--- config.mk ---
export PLATFORM = asap7
export DESIGN_NAME = mips_multicycle_ctrl_flat
export DESIGN_NICKNAME = d
export VERILOG_FILES = /design/src/rtl/mips_multicycle_ctrl_if.sv /design/src/rtl/mips_multicycle_ctrl.sv /design/src/flat_wrapper.sv
export SDC_FILE = /design/constraint.sdc
export NUM_CORES = 1
export LEC_CHECK = 0
export BUFFER_PORTS_ARGS = -buffer_cell BUFx2_ASAP7_75t_R
export CELL_PAD_IN_SITES_DETAIL_PLACEMENT = 1
export CELL_PAD_IN_SITES_GLOBAL_PLACEMENT = 2
export CORE_UTILIZATION = 27
export CORNER = BC
export DETAILED_ROUTE_END_ITERATION = 10
export GPL_ROUTABILITY_DRIVEN = 0
export PLACE_DENSITY_LB_ADDON = 0.1
export SLEW_MARGIN = 20
export SYNTH_ARGS = -nofsm -noshare
export SYNTH_HDL_FRONTEND = slang
export SYNTH_SLANG_ARGS = --single-unit
--- constraint.sdc ---
# times in ps, capacitances in fF
create_clock -name clk -period 390 [get_ports clk]
set_clock_uncertainty 20 [all_clocks]
set_input_delay 78 -clock clk [delete_from_list [all_inputs] [get_ports clk]]
set_output_delay 78 -clock clk [all_outputs]
set_load 2 [all_outputs]
--- src/rtl/mips_multicycle_ctrl_if.sv ---
// Bundle between the multi-cycle MIPS main controller and its datapath.
// The controller (master) receives the instruction fields from the IR and
// drives every enable and mux select. The datapath (slave) sees the reverse.
// Interface protocol: there is no valid/ready handshake. The memory is single-cycle
// and there is no stall. Every control output is meaningful in every cycle.
// opcode and funct are only looked at while the controller is in DECODE or MEMADR.
interface mips_multicycle_ctrl_if;
  logic [5:0] opcode;
  logic [5:0] funct;
  logic [3:0] state;
  logic       PCWrite;
  logic       PCWriteCond;
  logic       IorD;
  logic       MemRead;
  logic       MemWrite;
  logic       MemtoReg;
  logic       IRWrite;
  logic       RegDst;
  logic       RegWrite;
  logic       ALUSrcA;
  logic [1:0] ALUSrcB;
  logic [1:0] ALUOp;
  logic [1:0] PCSource;
  logic       illegal_op;

  modport master (
    input  opcode, funct,
    output state, PCWrite, PCWriteCond, IorD, MemRead, MemWrite, MemtoReg,
           IRWrite, RegDst, RegWrite, ALUSrcA, ALUSrcB, ALUOp, PCSource,
           illegal_op
  );

  modport slave (
    output opcode, funct,
    input  state, PCWrite, PCWriteCond, IorD, MemRead, MemWrite, MemtoReg,
           IRWrite, RegDst, RegWrite, ALUSrcA, ALUSrcB, ALUOp, PCSource,
           illegal_op
  );
endinterface

--- src/rtl/mips_multicycle_ctrl.sv ---
// Main control FSM for the multi-cycle MIPS32 datapath.
// Sequences fetch, decode, execute, memory and writeback. It is a Moore machine:
// outputs depend on the state only, except illegal_op, which also depends on opcode.
// While reset is high every control output is forced low, so nothing is written
// and the PC does not move.
module mips_multicycle_ctrl #(
  parameter logic [5:0] OP_RTYPE = 6'b000000,
  parameter logic [5:0] OP_LW    = 6'b100011,
  parameter logic [5:0] OP_SW    = 6'b101011,
  parameter logic [5:0] OP_BEQ   = 6'b000100,
  parameter logic [5:0] OP_J     = 6'b000010,
  parameter logic [5:0] OP_ADDI  = 6'b001000,
  parameter logic [5:0] FN_JR    = 6'b001000
) (
  input logic                  clk,
  input logic                  reset,
  mips_multicycle_ctrl_if.master bus
);

  localparam logic [3:0] S_FETCH   = 4'd0;
  localparam logic [3:0] S_DECODE  = 4'd1;
  localparam logic [3:0] S_MEMADR  = 4'd2;
  localparam logic [3:0] S_MEMRD   = 4'd3;
  localparam logic [3:0] S_MEMWB   = 4'd4;
  localparam logic [3:0] S_MEMWR   = 4'd5;
  localparam logic [3:0] S_EXEC    = 4'd6;
  localparam logic [3:0] S_RWB     = 4'd7;
  localparam logic [3:0] S_BEQ     = 4'd8;
  localparam logic [3:0] S_JUMP    = 4'd9;
  localparam logic [3:0] S_ADDI_EX = 4'd10;
  localparam logic [3:0] S_ADDI_WB = 4'd11;
  localparam logic [3:0] S_JR      = 4'd12;

  // Ungated control word, decoded from the state alone.
  typedef struct packed {
    logic       pc_write;
    logic       pc_write_cond;
    logic       iord;
    logic       mem_read;
    logic       mem_write;
    logic       mem_to_reg;
    logic       ir_write;
    logic       reg_dst;
    logic       reg_write;
    logic       alu_src_a;
    logic [1:0] alu_src_b;
    logic [1:0] alu_op;
    logic [1:0] pc_source;
  } ctrl_t;

  logic [3:0] r_state;
  logic [3:0] w_next_state;
  ctrl_t      w_ctrl;
  logic       w_op_legal;
  logic       w_illegal;
  logic       w_run;

  // An opcode is legal if DECODE has a dispatch target for it. Every R-type funct is accepted.
  assign w_op_legal = (bus.opcode == OP_RTYPE) || (bus.opcode == OP_LW) ||
                      (bus.opcode == OP_SW)    || (bus.opcode == OP_BEQ) ||
                      (bus.opcode == OP_J)     || (bus.opcode == OP_ADDI);

  // State register. Asynchronous reset returns to FETCH and abandons any instruction in flight.
  always_ff @(posedge clk or posedge reset) begin
    if (reset) r_state <= S_FETCH;
    else       r_state <= w_next_state;
  end

  // Next-state logic. opcode is looked at only in DECODE and MEMADR, and funct only in DECODE.
  always_comb begin
    w_next_state = S_FETCH;
    case (r_state)
      S_FETCH:   w_next_state = S_DECODE;
      S_DECODE: begin
        if (bus.opcode == OP_LW || bus.opcode == OP_SW) w_next_state = S_MEMADR;
        else if (bus.opcode == OP_RTYPE)
          w_next_state = (bus.funct == FN_JR) ? S_JR : S_EXEC;
        else if (bus.opcode == OP_BEQ)  w_next_state = S_BEQ;
        else if (bus.opcode == OP_J)    w_next_state = S_JUMP;
        else if (bus.opcode == OP_ADDI) w_next_state = S_ADDI_EX;
        else                            w_next_state = S_FETCH;
      end
      S_MEMADR:  w_next_state = (bus.opcode == OP_LW) ? S_MEMRD : S_MEMWR;
      S_MEMRD:   w_next_state = S_MEMWB;
      S_MEMWB:   w_next_state = S_FETCH;
      S_MEMWR:   w_next_state = S_FETCH;
      S_EXEC:    w_next_state = S_RWB;
      S_RWB:     w_next_state = S_FETCH;
      S_BEQ:     w_next_state = S_FETCH;
      S_JUMP:    w_next_state = S_FETCH;
      S_ADDI_EX: w_next_state = S_ADDI_WB;
      S_ADDI_WB: w_next_state = S_FETCH;
      S_JR:      w_next_state = S_FETCH;
      default:   w_next_state = S_FETCH;
    endcase
  end

  // Moore output decode. Any signal not named for a state is 0. The unused encodings 13-15 give all zeros.
  always_comb begin
    w_ctrl = '0;
    case (r_state)
      S_FETCH: begin
        w_ctrl.mem_read  = 1'b1;
        w_ctrl.ir_write  = 1'b1;
        w_ctrl.pc_write  = 1'b1;
        w_ctrl.alu_src_b = 2'b01;
        w_ctrl.alu_op    = 2'b00;
        w_ctrl.pc_source = 2'b00;
      end
      S_DECODE: begin
        w_ctrl.alu_src_b = 2'b11;
        w_ctrl.alu_op    = 2'b00;
      end
      S_MEMADR: begin
        w_ctrl.alu_src_a = 1'b1;
        w_ctrl.alu_src_b = 2'b10;
        w_ctrl.alu_op    = 2'b00;
      end
      S_MEMRD: begin
        w_ctrl.mem_read = 1'b1;
        w_ctrl.iord     = 1'b1;
      end
      S_MEMWB: begin
        w_ctrl.reg_write  = 1'b1;
        w_ctrl.mem_to_reg = 1'b1;
      end
      S_MEMWR: begin
        w_ctrl.mem_write = 1'b1;
        w_ctrl.iord      = 1'b1;
      end
      S_EXEC: begin
        w_ctrl.alu_src_a = 1'b1;
        w_ctrl.alu_op    = 2'b10;
      end
      S_RWB: begin
        w_ctrl.reg_write = 1'b1;
        w_ctrl.reg_dst   = 1'b1;
      end
      S_BEQ: begin
        w_ctrl.alu_src_a     = 1'b1;
        w_ctrl.alu_op        = 2'b01;
        w_ctrl.pc_write_cond = 1'b1;
        w_ctrl.pc_source     = 2'b01;
      end
      S_JUMP: begin
        w_ctrl.pc_write  = 1'b1;
        w_ctrl.pc_source = 2'b10;
      end
      S_ADDI_EX: begin
        w_ctrl.alu_src_a = 1'b1;
        w_ctrl.alu_src_b = 2'b10;
        w_ctrl.alu_op    = 2'b00;
      end
      S_ADDI_WB: begin
        w_ctrl.reg_write = 1'b1;
      end
      S_JR: begin
        w_ctrl.pc_write  = 1'b1;
        w_ctrl.pc_source = 2'b11;
      end
      default: w_ctrl = '0;
    endcase
  end

  // illegal_op is the only output that is not Moore. It flags an unsupported opcode during DECODE.
  assign w_illegal = (r_state == S_DECODE) && !w_op_legal;

  // Reset gate. It acts immediately and does not wait for an edge, so an abandoned instruction cannot write anything.
  assign w_run = ~reset;

  assign bus.state       = r_state;
  assign bus.PCWrite     = w_run & w_ctrl.pc_write;
  assign bus.PCWriteCond = w_run & w_ctrl.pc_write_cond;
  assign bus.IorD        = w_run & w_ctrl.iord;
  assign bus.MemRead     = w_run & w_ctrl.mem_read;
  assign bus.MemWrite    = w_run & w_ctrl.mem_write;
  assign bus.MemtoReg    = w_run & w_ctrl.mem_to_reg;
  assign bus.IRWrite     = w_run & w_ctrl.ir_write;
  assign bus.RegDst      = w_run & w_ctrl.reg_dst;
  assign bus.RegWrite    = w_run & w_ctrl.reg_write;
  assign bus.ALUSrcA     = w_run & w_ctrl.alu_src_a;
  assign bus.ALUSrcB     = {2{w_run}} & w_ctrl.alu_src_b;
  assign bus.ALUOp       = {2{w_run}} & w_ctrl.alu_op;
  assign bus.PCSource    = {2{w_run}} & w_ctrl.pc_source;
  assign bus.illegal_op  = w_run & w_illegal;

endmodule

--- src/flat_wrapper.sv ---
// flat-port wrapper written by rule: the top's interface ports become plain ports
module mips_multicycle_ctrl_flat 
#(
  parameter logic [5:0] OP_RTYPE = 6'b000000,
  parameter logic [5:0] OP_LW    = 6'b100011,
  parameter logic [5:0] OP_SW    = 6'b101011,
  parameter logic [5:0] OP_BEQ   = 6'b000100,
  parameter logic [5:0] OP_J     = 6'b000010,
  parameter logic [5:0] OP_ADDI  = 6'b001000,
  parameter logic [5:0] FN_JR    = 6'b001000
)
  (clk, reset, bus_opcode, bus_funct, bus_state, bus_PCWrite, bus_PCWriteCond, bus_IorD, bus_MemRead, bus_MemWrite, bus_MemtoReg, bus_IRWrite, bus_RegDst, bus_RegWrite, bus_ALUSrcA, bus_ALUSrcB, bus_ALUOp, bus_PCSource, bus_illegal_op);
  mips_multicycle_ctrl_if bus_i ();
  input logic clk;
  input logic reset;
  input wire logic [$bits(bus_i.opcode)-1:0] bus_opcode;
  input wire logic [$bits(bus_i.funct)-1:0] bus_funct;
  output wire logic [$bits(bus_i.state)-1:0] bus_state;
  output wire logic [$bits(bus_i.PCWrite)-1:0] bus_PCWrite;
  output wire logic [$bits(bus_i.PCWriteCond)-1:0] bus_PCWriteCond;
  output wire logic [$bits(bus_i.IorD)-1:0] bus_IorD;
  output wire logic [$bits(bus_i.MemRead)-1:0] bus_MemRead;
  output wire logic [$bits(bus_i.MemWrite)-1:0] bus_MemWrite;
  output wire logic [$bits(bus_i.MemtoReg)-1:0] bus_MemtoReg;
  output wire logic [$bits(bus_i.IRWrite)-1:0] bus_IRWrite;
  output wire logic [$bits(bus_i.RegDst)-1:0] bus_RegDst;
  output wire logic [$bits(bus_i.RegWrite)-1:0] bus_RegWrite;
  output wire logic [$bits(bus_i.ALUSrcA)-1:0] bus_ALUSrcA;
  output wire logic [$bits(bus_i.ALUSrcB)-1:0] bus_ALUSrcB;
  output wire logic [$bits(bus_i.ALUOp)-1:0] bus_ALUOp;
  output wire logic [$bits(bus_i.PCSource)-1:0] bus_PCSource;
  output wire logic [$bits(bus_i.illegal_op)-1:0] bus_illegal_op;
  assign bus_i.opcode = bus_opcode;
  assign bus_i.funct = bus_funct;
  assign bus_state = bus_i.state;
  assign bus_PCWrite = bus_i.PCWrite;
  assign bus_PCWriteCond = bus_i.PCWriteCond;
  assign bus_IorD = bus_i.IorD;
  assign bus_MemRead = bus_i.MemRead;
  assign bus_MemWrite = bus_i.MemWrite;
  assign bus_MemtoReg = bus_i.MemtoReg;
  assign bus_IRWrite = bus_i.IRWrite;
  assign bus_RegDst = bus_i.RegDst;
  assign bus_RegWrite = bus_i.RegWrite;
  assign bus_ALUSrcA = bus_i.ALUSrcA;
  assign bus_ALUSrcB = bus_i.ALUSrcB;
  assign bus_ALUOp = bus_i.ALUOp;
  assign bus_PCSource = bus_i.PCSource;
  assign bus_illegal_op = bus_i.illegal_op;
  mips_multicycle_ctrl #(.OP_RTYPE(OP_RTYPE), .OP_LW(OP_LW), .OP_SW(OP_SW), .OP_BEQ(OP_BEQ), .OP_J(OP_J), .OP_ADDI(OP_ADDI), .FN_JR(FN_JR)) u_core (.clk(clk), .reset(reset), .bus(bus_i));
endmodule
---- Word-level counts from Yosys, hierarchy flattened ----
Cells that the tools add are included.
storage, ports and cells
  output and inout bits ................... 21
  word-level logic and storage cells ...... 71
  input bits .............................. 14
  register bits after elaboration ......... 4
cells by class
  bitwise operators ....................... 15
  reduce and logical (&&, ||, !) cells .... 16
  equality and inequality tests ........... 18
  mux-type cells .......................... 21
operators by type and width
  kind                                                                   number
  4-bit 2-to-1 mux                                                       6
  4-bit case mux with 6 select lines                                     1
  4-bit equality test, second input constant                             5
  4-bit by 3-bit equality test with 1-bit output, second input constant  4
  6-bit by 4-bit equality test with 1-bit output, second input constant  2
  6-bit equality test, second input constant                             2
  2-bit case mux with 3 select lines                                     2
  1-bit AND                                                              11
  1-bit 2-to-1 mux                                                       10
  4-bit by 2-bit equality test with 1-bit output, second input constant  2
  2-bit AND                                                              3
  6-bit by 2-bit equality test with 1-bit output, second input constant  1
  6-bit by 3-bit equality test with 1-bit output, second input constant  1
  6-bit logical NOT                                                      1
  1-bit logical OR                                                       6
  2-bit OR reduction                                                     3
  3-bit OR reduction                                                     2
  4-bit by 1-bit equality test with 1-bit output, second input constant  1
  4-bit logical NOT                                                      1
  2-bit case mux with 2 select lines                                     1
  4-bit OR reduction                                                     1
  3-bit 2-to-1 mux                                                       1
  1-bit logical AND                                                      1
  1-bit logical NOT                                                      1
  1-bit inverter                                                         1

---- Depth between registers and ports, before layout ----
Gate-level depths: netlist of run 1.
  word-level depth ........................ 9
  mapped depth ............................ 5
  gate-level depth less buffers ........... 4

---- Least setup slack after synthesis of run 1 ----
No wires, ideal clock.
  path kind ............................... input-to-output
  start ................................... in reset
  end ..................................... out bus_ALUOp[0]
  cell stages on the path ................. 4
  data arrival time ....................... 157.4 ps
  buffers on the path ..................... 1
  required time ........................... 292.0 ps
  setup slack ............................. 134.6 ps
  cells stage by stage .................... INVx2 > AND2x2 > AND4x1 > BUFx2
between the ends
  longest elaborated chain between the ends .. 2
RTL lines
  item                line                         RTL
  start: declaration  flat_wrapper.sv:15           input logic reset;
  1-bit inverter      mips_multicycle_ctrl.sv:169  assign w_run = ~reset;
  2-bit AND           mips_multicycle_ctrl.sv:183  assign bus.ALUOp = {2{w_run}} & w_ctrl.alu_op;
  end: declaration    flat_wrapper.sv:30           output wire logic [$bits(bus_i.ALUOp)-1:0] bus_ALUOp;
No other way between the ends.

---- Worst setup path after layout of run 1 ----
  start ................................... reg u_core.r_state[3] (netlist: u_core.bus.state[3])
  end ..................................... out bus_RegDst
between the ends
  longest elaborated chain between the ends .. 3
RTL lines
  item                                            line                         RTL
  start: declaration                              mips_multicycle_ctrl.sv:51   logic [3:0] r_state;
  start signal: assignment                        mips_multicycle_ctrl.sv:66   else r_state <= w_next_state;
  4-bit by 3-bit equality test with 1-bit output  mips_multicycle_ctrl.sv:101  case (r_state)
  1-bit 2-to-1 mux                                mips_multicycle_ctrl.sv:101
  1-bit AND                                       mips_multicycle_ctrl.sv:179  assign bus.RegDst = w_run & w_ctrl.reg_dst;
  end: declaration                                flat_wrapper.sv:26           output wire logic [$bits(bus_i.RegDst)-1:0] bus_RegDst;
No other way between the ends.

==> metrics list, run 1 <==
- In the synthesized netlist the dominant register cell turns out to be DFFASRHQNx1_ASAP7_75t_R.
* Number of buffers added by the clock tree synthesis step: 3
* Portion of the clock cycle consumed by the worst path in the final layout: between 70% and 80%
- Later-pin clock latency in the skew report: about 25 ps
* Max IR drop VDD: approximately 4700 µV
- Number of buffer and inverter stages on the critical path: 3
- Worst Hold Class: primary input to asynchronous set/reset pin
- PostCTS Resize Cnt: 0
- Number of warnings issued by yosys: 1
- The analysis attributes to cell leakage a power of between 7 and 8 nW.
- Compared with the post-synthesis result, the final layout area differs by 39.08%.
- Summing all flip-flop and latch instances after layout gives approximately 1.5 µm².
- Summed negative setup slack over all endpoints: 0 ps
- At the worst endpoint, the arrival time is 193 ps.
* Crit-path slowest cell: DFFASRHQNx1_ASAP7_75t_R
- Area of the multi-input gates: 6.109 µm²
- After clock tree synthesis, the clock-pin slew on the worst setup and hold paths is 7 ps.
- Data on the critical path is required at its endpoint by ~300 ps.
- On the critical path the largest part of the delay comes from flip-flops.
* Global-route wire length before repair: ~380 µm
* Number of failing hold endpoints at the final stage: 0
* Highest Clock Rate: between 3000 and 4000 MHz
- Final-stage net count: about 130
- Final WL: ~230 µm
- The flow ran to the end, and the final reports show no timing, DRC or antenna violations.
- Top fanout value on the critical path: 11
- After detailed routing, the number of vias per cell comes to between 5 and 6.
- DRC viols: 0
- The worst setup path is of the flop to primary output kind.
- Worst hold-check slack: 40.77 ps
- After synthesis the cells add up to slightly below 9 µm².
* Power per cell area: 9009 nW/µm²
* Relative max-transition margin: around 72%
- Most prevalent standard cell on the critical path: OR3x1_ASAP7_75t_R
- Once the clock tree was built, the setup fixing pass inserted 0 buffers.
* Largest net degree at the start of global routing: 15
* Top-Level Pins: 35
* Wirelength per Cell: between 1 and 1.5 µm
- Walking the worst path, the cells encountered are INVx2 -> OR3x1 -> OR3x1 -> INVx1 -> BUFx2.
* #FFs+latches synth: 4
* Maximum capacitance violations: 0
* Clock period minus worst slack: about 290 ps
- Summing all non-filler instances in the final layout gives an area of between 10 and 15 µm².
- In this run the number of H-tree levels came out at 1.
- Pin slew with the least headroom to its limit: between 80 and 90 ps
* Largest stage delay on the critical path: around 70 ps
- The die is 7.711 µm tall.
- The core region is ~31 µm².
* Overall die area: just under 60 µm²
- Final Setup Violations: 0
- TritonCTS built the clock tree.
- Share of cells above drive strength 1: 50.43%
* Clock tree root buffer cell: BUFx2_ASAP7_75t_R
* First-iteration detailed-routing DRC count: 16
* Number of buffers added on ports: 34
- The floorplan step set the die width to 7.711 µm.
- Cells fill approximately two fifths of the core in the end.
* Maximum clock insertion buffer count: 2
- The repair_antennas step left the layout with diodes totalling 0.
* Crit path launch type: flop
- The initialized floorplan defines 20 standard-cell rows.
- Counting every instance in the synthesized netlist gives 82.
* Initial core utilization: between 20 and 30%
- The worst setup path is captured at a primary output.
- The total count of max-transition violations in the final report came to 0.
- Counting every sink on the clock net gives 4.
- Tot GR Track Use: 4.884%
- Total number of vias: 868
- Cell variety after synth: 29
* Quantity of hold-fixing buffers added after cts: 0
- Antenna Nets Post-Route: 0
- Max FFs per register: 4
- Placed inst area: approximately 12 µm²
* Number of optimization iterations in the first detailed-route pass: 2
- Averaged over all synthesized cells, the footprint is approximately 0.11 µm².
- Of all flip-flops after synthesis, the portion carrying an async set or reset was between 90% and 100%.
* # fillers: 240
- The wire-length estimate of the detail-placed layout is ~190 µm.
* Via count of the first global-routing pass: 904
* Overflow after GRT: 0
* Post-synthesis sequential area ratio: between 15 and 20%
* Setup repair after global routing missed its margin: false
[path summary, 6_finish.rpt]
check / depth (start not counted) / from / slack, ps / to
worst max-delay path: 5 / u_core.bus.state[3] / 99 / bus_RegDst
worst min-delay path: 2 / reset / 41 / u_core.bus.state[0]
worst max register to register: 4 / u_core.bus.state[1] / 193 / u_core.bus.state[1]
worst min register to register: 1 / u_core.bus.state[3] / 62 / u_core.bus.state[2]
max in group asynchronous: 2 / reset / 297 / u_core.bus.state[3]
min in group clk: 1 / u_core.bus.state[3] / 62 / u_core.bus.state[2]
[metrics by stage]
stage	setup slack [ps]	instances	power [W]
after global placement	115.6	154	0.00009530
after CTS	98.31	157	0.0001112
final	99.18	157	0.0001103
after floorplan	134.6	85	0.00007913
after global routing	92.60	157	0.0001150
after detailed placement	115.0	154	0.00009520
[synthesized netlist by cell type (2+ instances only)]
library cell	number	share of area (%)
AND2x2_ASAP7_75t_R	4	4.0
NAND2x1_ASAP7_75t_R	4	4.0
AOI21x1_ASAP7_75t_R	2	2.6
INVx1_ASAP7_75t_R	8	4.0
OA21x2_ASAP7_75t_R	4	4.6
NOR2x1_ASAP7_75t_R	5	5.0
AND3x1_ASAP7_75t_R	8	7.9
DFFASRHQNx1_ASAP7_75t_R	4	17
BUFx6f_ASAP7_75t_R	2	3.3
OR2x2_ASAP7_75t_R	3	3.0
OR4x1_ASAP7_75t_R	2	2.3
OR3x1_ASAP7_75t_R	5	5.0
AND4x1_ASAP7_75t_R	8	9.3
BUFx2_ASAP7_75t_R	2	1.7
INVx2_ASAP7_75t_R	4	2.6
AO21x1_ASAP7_75t_R	4	4.0
[worst reg2reg max path, stage by stage, from the launching register on]
cell	delay [ps]
DFFASRHQNx1_ASAP7_75t_R	74
INVx2_ASAP7_75t_R	31
AND2x2_ASAP7_75t_R	20
OA21x2_ASAP7_75t_R	18
AO221x2_ASAP7_75t_R	21
[layout by cell type (no fill, tap or decap), types with 5 or more instances in the layout]
master              netlist  final
OR3x1_ASAP7_75t_R         5      5
NOR2x1_ASAP7_75t_R        5      5
INVx1_ASAP7_75t_R         8      8
BUFx2_ASAP7_75t_R         2     37
AND4x1_ASAP7_75t_R        8      8
AND3x1_ASAP7_75t_R        8      8
[layout make-up]
cell class	instances	area share (%)
Tie cell	4	1.429
Inverter	12	4.762
Timing Repair Buffer	34	20.24
Sequential cell	4	12.38
Tap cell	40	9.524
Multi-Input combinational cell	60	49.88
Clock buffer	3	1.786
[where the power goes]
group	switching, W	leakage (nW)	total (W)	internal [W]
clock	0.00000605	0.130	0.0000162	0.0000101
combinational	0.0000317	6.84	0.0000682	0.0000364
sequential	0.0000109	0.420	0.0000260	0.0000150
total	0.0000487	7.39	0.000110	0.0000616
[layer usage]
layer	global-route usage [%]	wire length [µm]	up-vias
M5	2.432	20	0
M2	10.18	90	449
M6	0	0	0
M7	0	0	-
M4	1.752	17	22
M1	-	-	352
M3	9.531	106	45
[cells by family after synthesis]
group	share of synthesized area, %
DFF	17.22
other	0.4967
xor gates and xnor gates	5.629
AOI/OAI and AO/OA	16.06
and+or+nand+nor	47.68
buffers and inverters	12.91
No activity file was read; power rests on OpenSTA's default activity.
==> run 2, diff against run 1 <==
- CORE_UTILIZATION: 27 -> 25
- clock period: 390 -> 289 ps (I/O delays scaled with it)
==> run 2 against run 1 <==
  * Wire length rose by 6.4%
  * Sequential cell count did not move
  * Via count rose by 2.4%
  * Clock-buffer cell count stayed put
  * Power up 36%
  * Register-to-register slack got worse by 96 ps
  * Sequential power is 36% higher
  * Non-clock buffer count grew 1
  * Largest cell class unchanged
  * Largest power group unchanged
==> metrics list, run 2 (synthesized netlist as in run 1, its figures left out) <==
* Die width: 7.935 µm (+2.9%)
- Setup Slack @ Placement: 46.97 ps (-68.00 ps)
* Chip height: 7.935 µm (+2.9%)
- The number of vias in the routed layout is 889 (+2.4%).
- Final Setup Violations: 0 (unchanged)
- The wire length on M3 came to 113 µm (+6.6%).
- The worst path setup slack after routing came to 18.87 ps (-80.30 ps).
- Leakage power: 7.536 nW (+2.0%)
- The wire length after detailed routing was 248 µm (+6.4%).
- The placeable core area came to 33.37 µm² (+9.0%).
- Post-route cell area: 12.39 µm² (+1.2%)
* Overflow after GRT: 0 (unchanged)
* Initial core utilization: 26.39% (-2.4 points)
* Highest layer used for signal routing: M5
* Arrival time at the worst endpoint: 192 ps (about the same)
* Dpl hpwl: 200.3 µm (+4.5%)
- The total clock buffers created by CTS is 3 (unchanged).
* Setup repair after global routing missed its margin: false
- Final-stage net count: 134 (+0.75%)
* Overall die area: 62.96 µm² (+5.9%)
- Pin slew with the least headroom to its limit: 87.41 ps (-1.844 ps)
- STA classifies the critical path endpoint as a primary output.
- Later-pin clock latency in the skew report: 25 ps (about the same)
- Leading cell types in the layout, fill and taps excluded: BUFx2_ASAP7_75t_R, INVx1_ASAP7_75t_R, AND3x1_ASAP7_75t_R, AND4x1_ASAP7_75t_R
* Top fanout value on the critical path: 11 (unchanged)
- The number of buffers added to fix hold violations after cts is 0 (unchanged).
- Routed length on M2: 94 µm (+4.4%)
- Number of failing hold endpoints at the final stage: 0 (unchanged)
* Max FFs per register: 4 (unchanged)
* Placed inst area: 12.17 µm² (+1.2%)
- Buffers inserted during post-CTS setup optimization: 0 (unchanged)
- For this run, the top clock speed supported by timing is around 3700 MHz.
- Clock tree root buffer cell: BUFx2_ASAP7_75t_R
- The number of port buffers came to 34 (unchanged).
- PostCTS Resize Cnt: 0 (unchanged)
- The diode insertion count for antenna repair was 0 (unchanged).
* Largest net degree at the start of global routing: 14 (-1)
- Crit path launch type: flop
* Share of cells above drive strength 1: 50.85% (+0.42 points)
- The final routed wire length divided by cell count is 1.550 µm (+4.4%).
* Via count of the first global-routing pass: 923 (+2.1%)
* Outcome: finished, final reports clean
- The number of placement rows came to 21 (+5.0%).
- The minimum hold slack was 21.53 ps (-19.23 ps).
- First-iteration detailed-routing DRC count: 12 (-4)
- Power per cell area: 12,150 nW/µm² (+35%)
- The max capacitance violation total came to 0 (unchanged).
- Number of optimization iterations in the first detailed-route pass: 2 (unchanged)
- Max IR drop VDD: 5289 µV (+13%)
- In the finished design, the share of the clock period the worst path needs comes to ~93%.
* Clock net sink count: 4 (unchanged)
- TritonCTS built the clock tree.
- The M4 wire length is 23 µm (+35%).
* Most common library cell in the layout ignoring fill and taps: BUFx2_ASAP7_75t_R
- The overall fraction of global-route tracks in use is 5.057% (+0.17 points).
- Kind of critical path: flop to primary output
- Area growth, synth to finish: 40.73%
- Required time reported for the critical path endpoint: 211 ps (-81 ps)
- The CTS H-tree depth was 1 (unchanged).
- The via density per instance is 5.556 (+0.50%).
* Top-Level Pins: 35 (unchanged)
* Maximum clock insertion buffer count: 2 (unchanged)
- The total count of max-transition violations in the final report is 0 (unchanged).
- Relative max-transition margin: 72.68% (+0.58 points)
- Worst Hold Class: primary input to asynchronous set/reset pin
* Summed negative setup slack over all endpoints: 0 ps (unchanged)
* Antenna Nets Post-Route: 0 (unchanged)
* Global-route wire length before repair: 396 µm (+4.2%)
- The number of design rule violations left after detail routing was 0 (unchanged).
- The worst path in the final design needs a cycle of 270.1 ps, including I/O delays and setup.
- The clock-pin slew reported for the worst setup and hold paths after clock tree synthesis was 7 ps (about the same).
- Depth of the most critical reg-to-reg path: 4 (unchanged)
-- run 2: power by group --
| part | total (W) | internal (W) | switching [W] |
|---|---|---|---|
| Combinational | 0.0000936 | 0.0000495 | 0.0000441 |
| Clock | 0.0000217 | 0.0000136 | 0.00000807 |
| Sequential | 0.0000353 | 0.0000203 | 0.0000150 |
| Total | 0.000151 | 0.0000834 | 0.0000671 |
-- run 2: path summary, 6_finish.rpt --
kind / startpoint / end / slack [ps]
max in group asynchronous: reset / u_core.bus.state[3] / 215
min in group clk: bus_opcode[2] / u_core.bus.state[3] / 46
worst min register to register: u_core.bus.state[1] / u_core.bus.state[0] / 59
worst min-delay path: reset / u_core.bus.state[0] / 22
worst max-delay path: u_core.bus.state[3] / bus_RegDst / 19
worst max register to register: u_core.bus.state[2] / u_core.bus.state[1] / 97
-- run 2: area by class of cell --
class | count | area (µm²)
Sequential cell | 4 | 1.516
Fill cell | 236 | 20.98
Inverter | 12 | 0.5832
Timing Repair Buffer | 35 | 2.566
Clock buffer | 3 | 0.2187
Multi-Input combinational cell | 60 | 6.109
Tap cell | 42 | 1.225
Tie cell | 4 | 0.1750
-- run 2: routing by layer --
| metal | GRT usage (%) | up-vias |
|---|---|---|
| M3 | 9.778 | 50 |
| M2 | 10.24 | 459 |
| M6 | 0 | 0 |
| M1 | - | 355 |
| M5 | 2.357 | 0 |
| M4 | 2.479 | 25 |
| M7 | 0 | - |
-- run 2: critical path, stage by stage, from the launching register on --
cell,delay (ps)
DFFASRHQNx1_ASAP7_75t_R,68
INVx2_ASAP7_75t_R,22
OR3x1_ASAP7_75t_R,31
OR3x1_ASAP7_75t_R,23
INVx1_ASAP7_75t_R,7
BUFx2_ASAP7_75t_R,15
-- run 2: per-stage QoR --
stage          std cells  utilization (%)  total power, W
5_1_grt              160            37.13       0.0001577
3_3_place_gp         157            36.48       0.0001307
3_5_place_dp         157            36.48       0.0001297
4_1_cts              160            37.13       0.0001520
6_report             160            37.13       0.0001506
2_1_floorplan         85                -       0.0001068
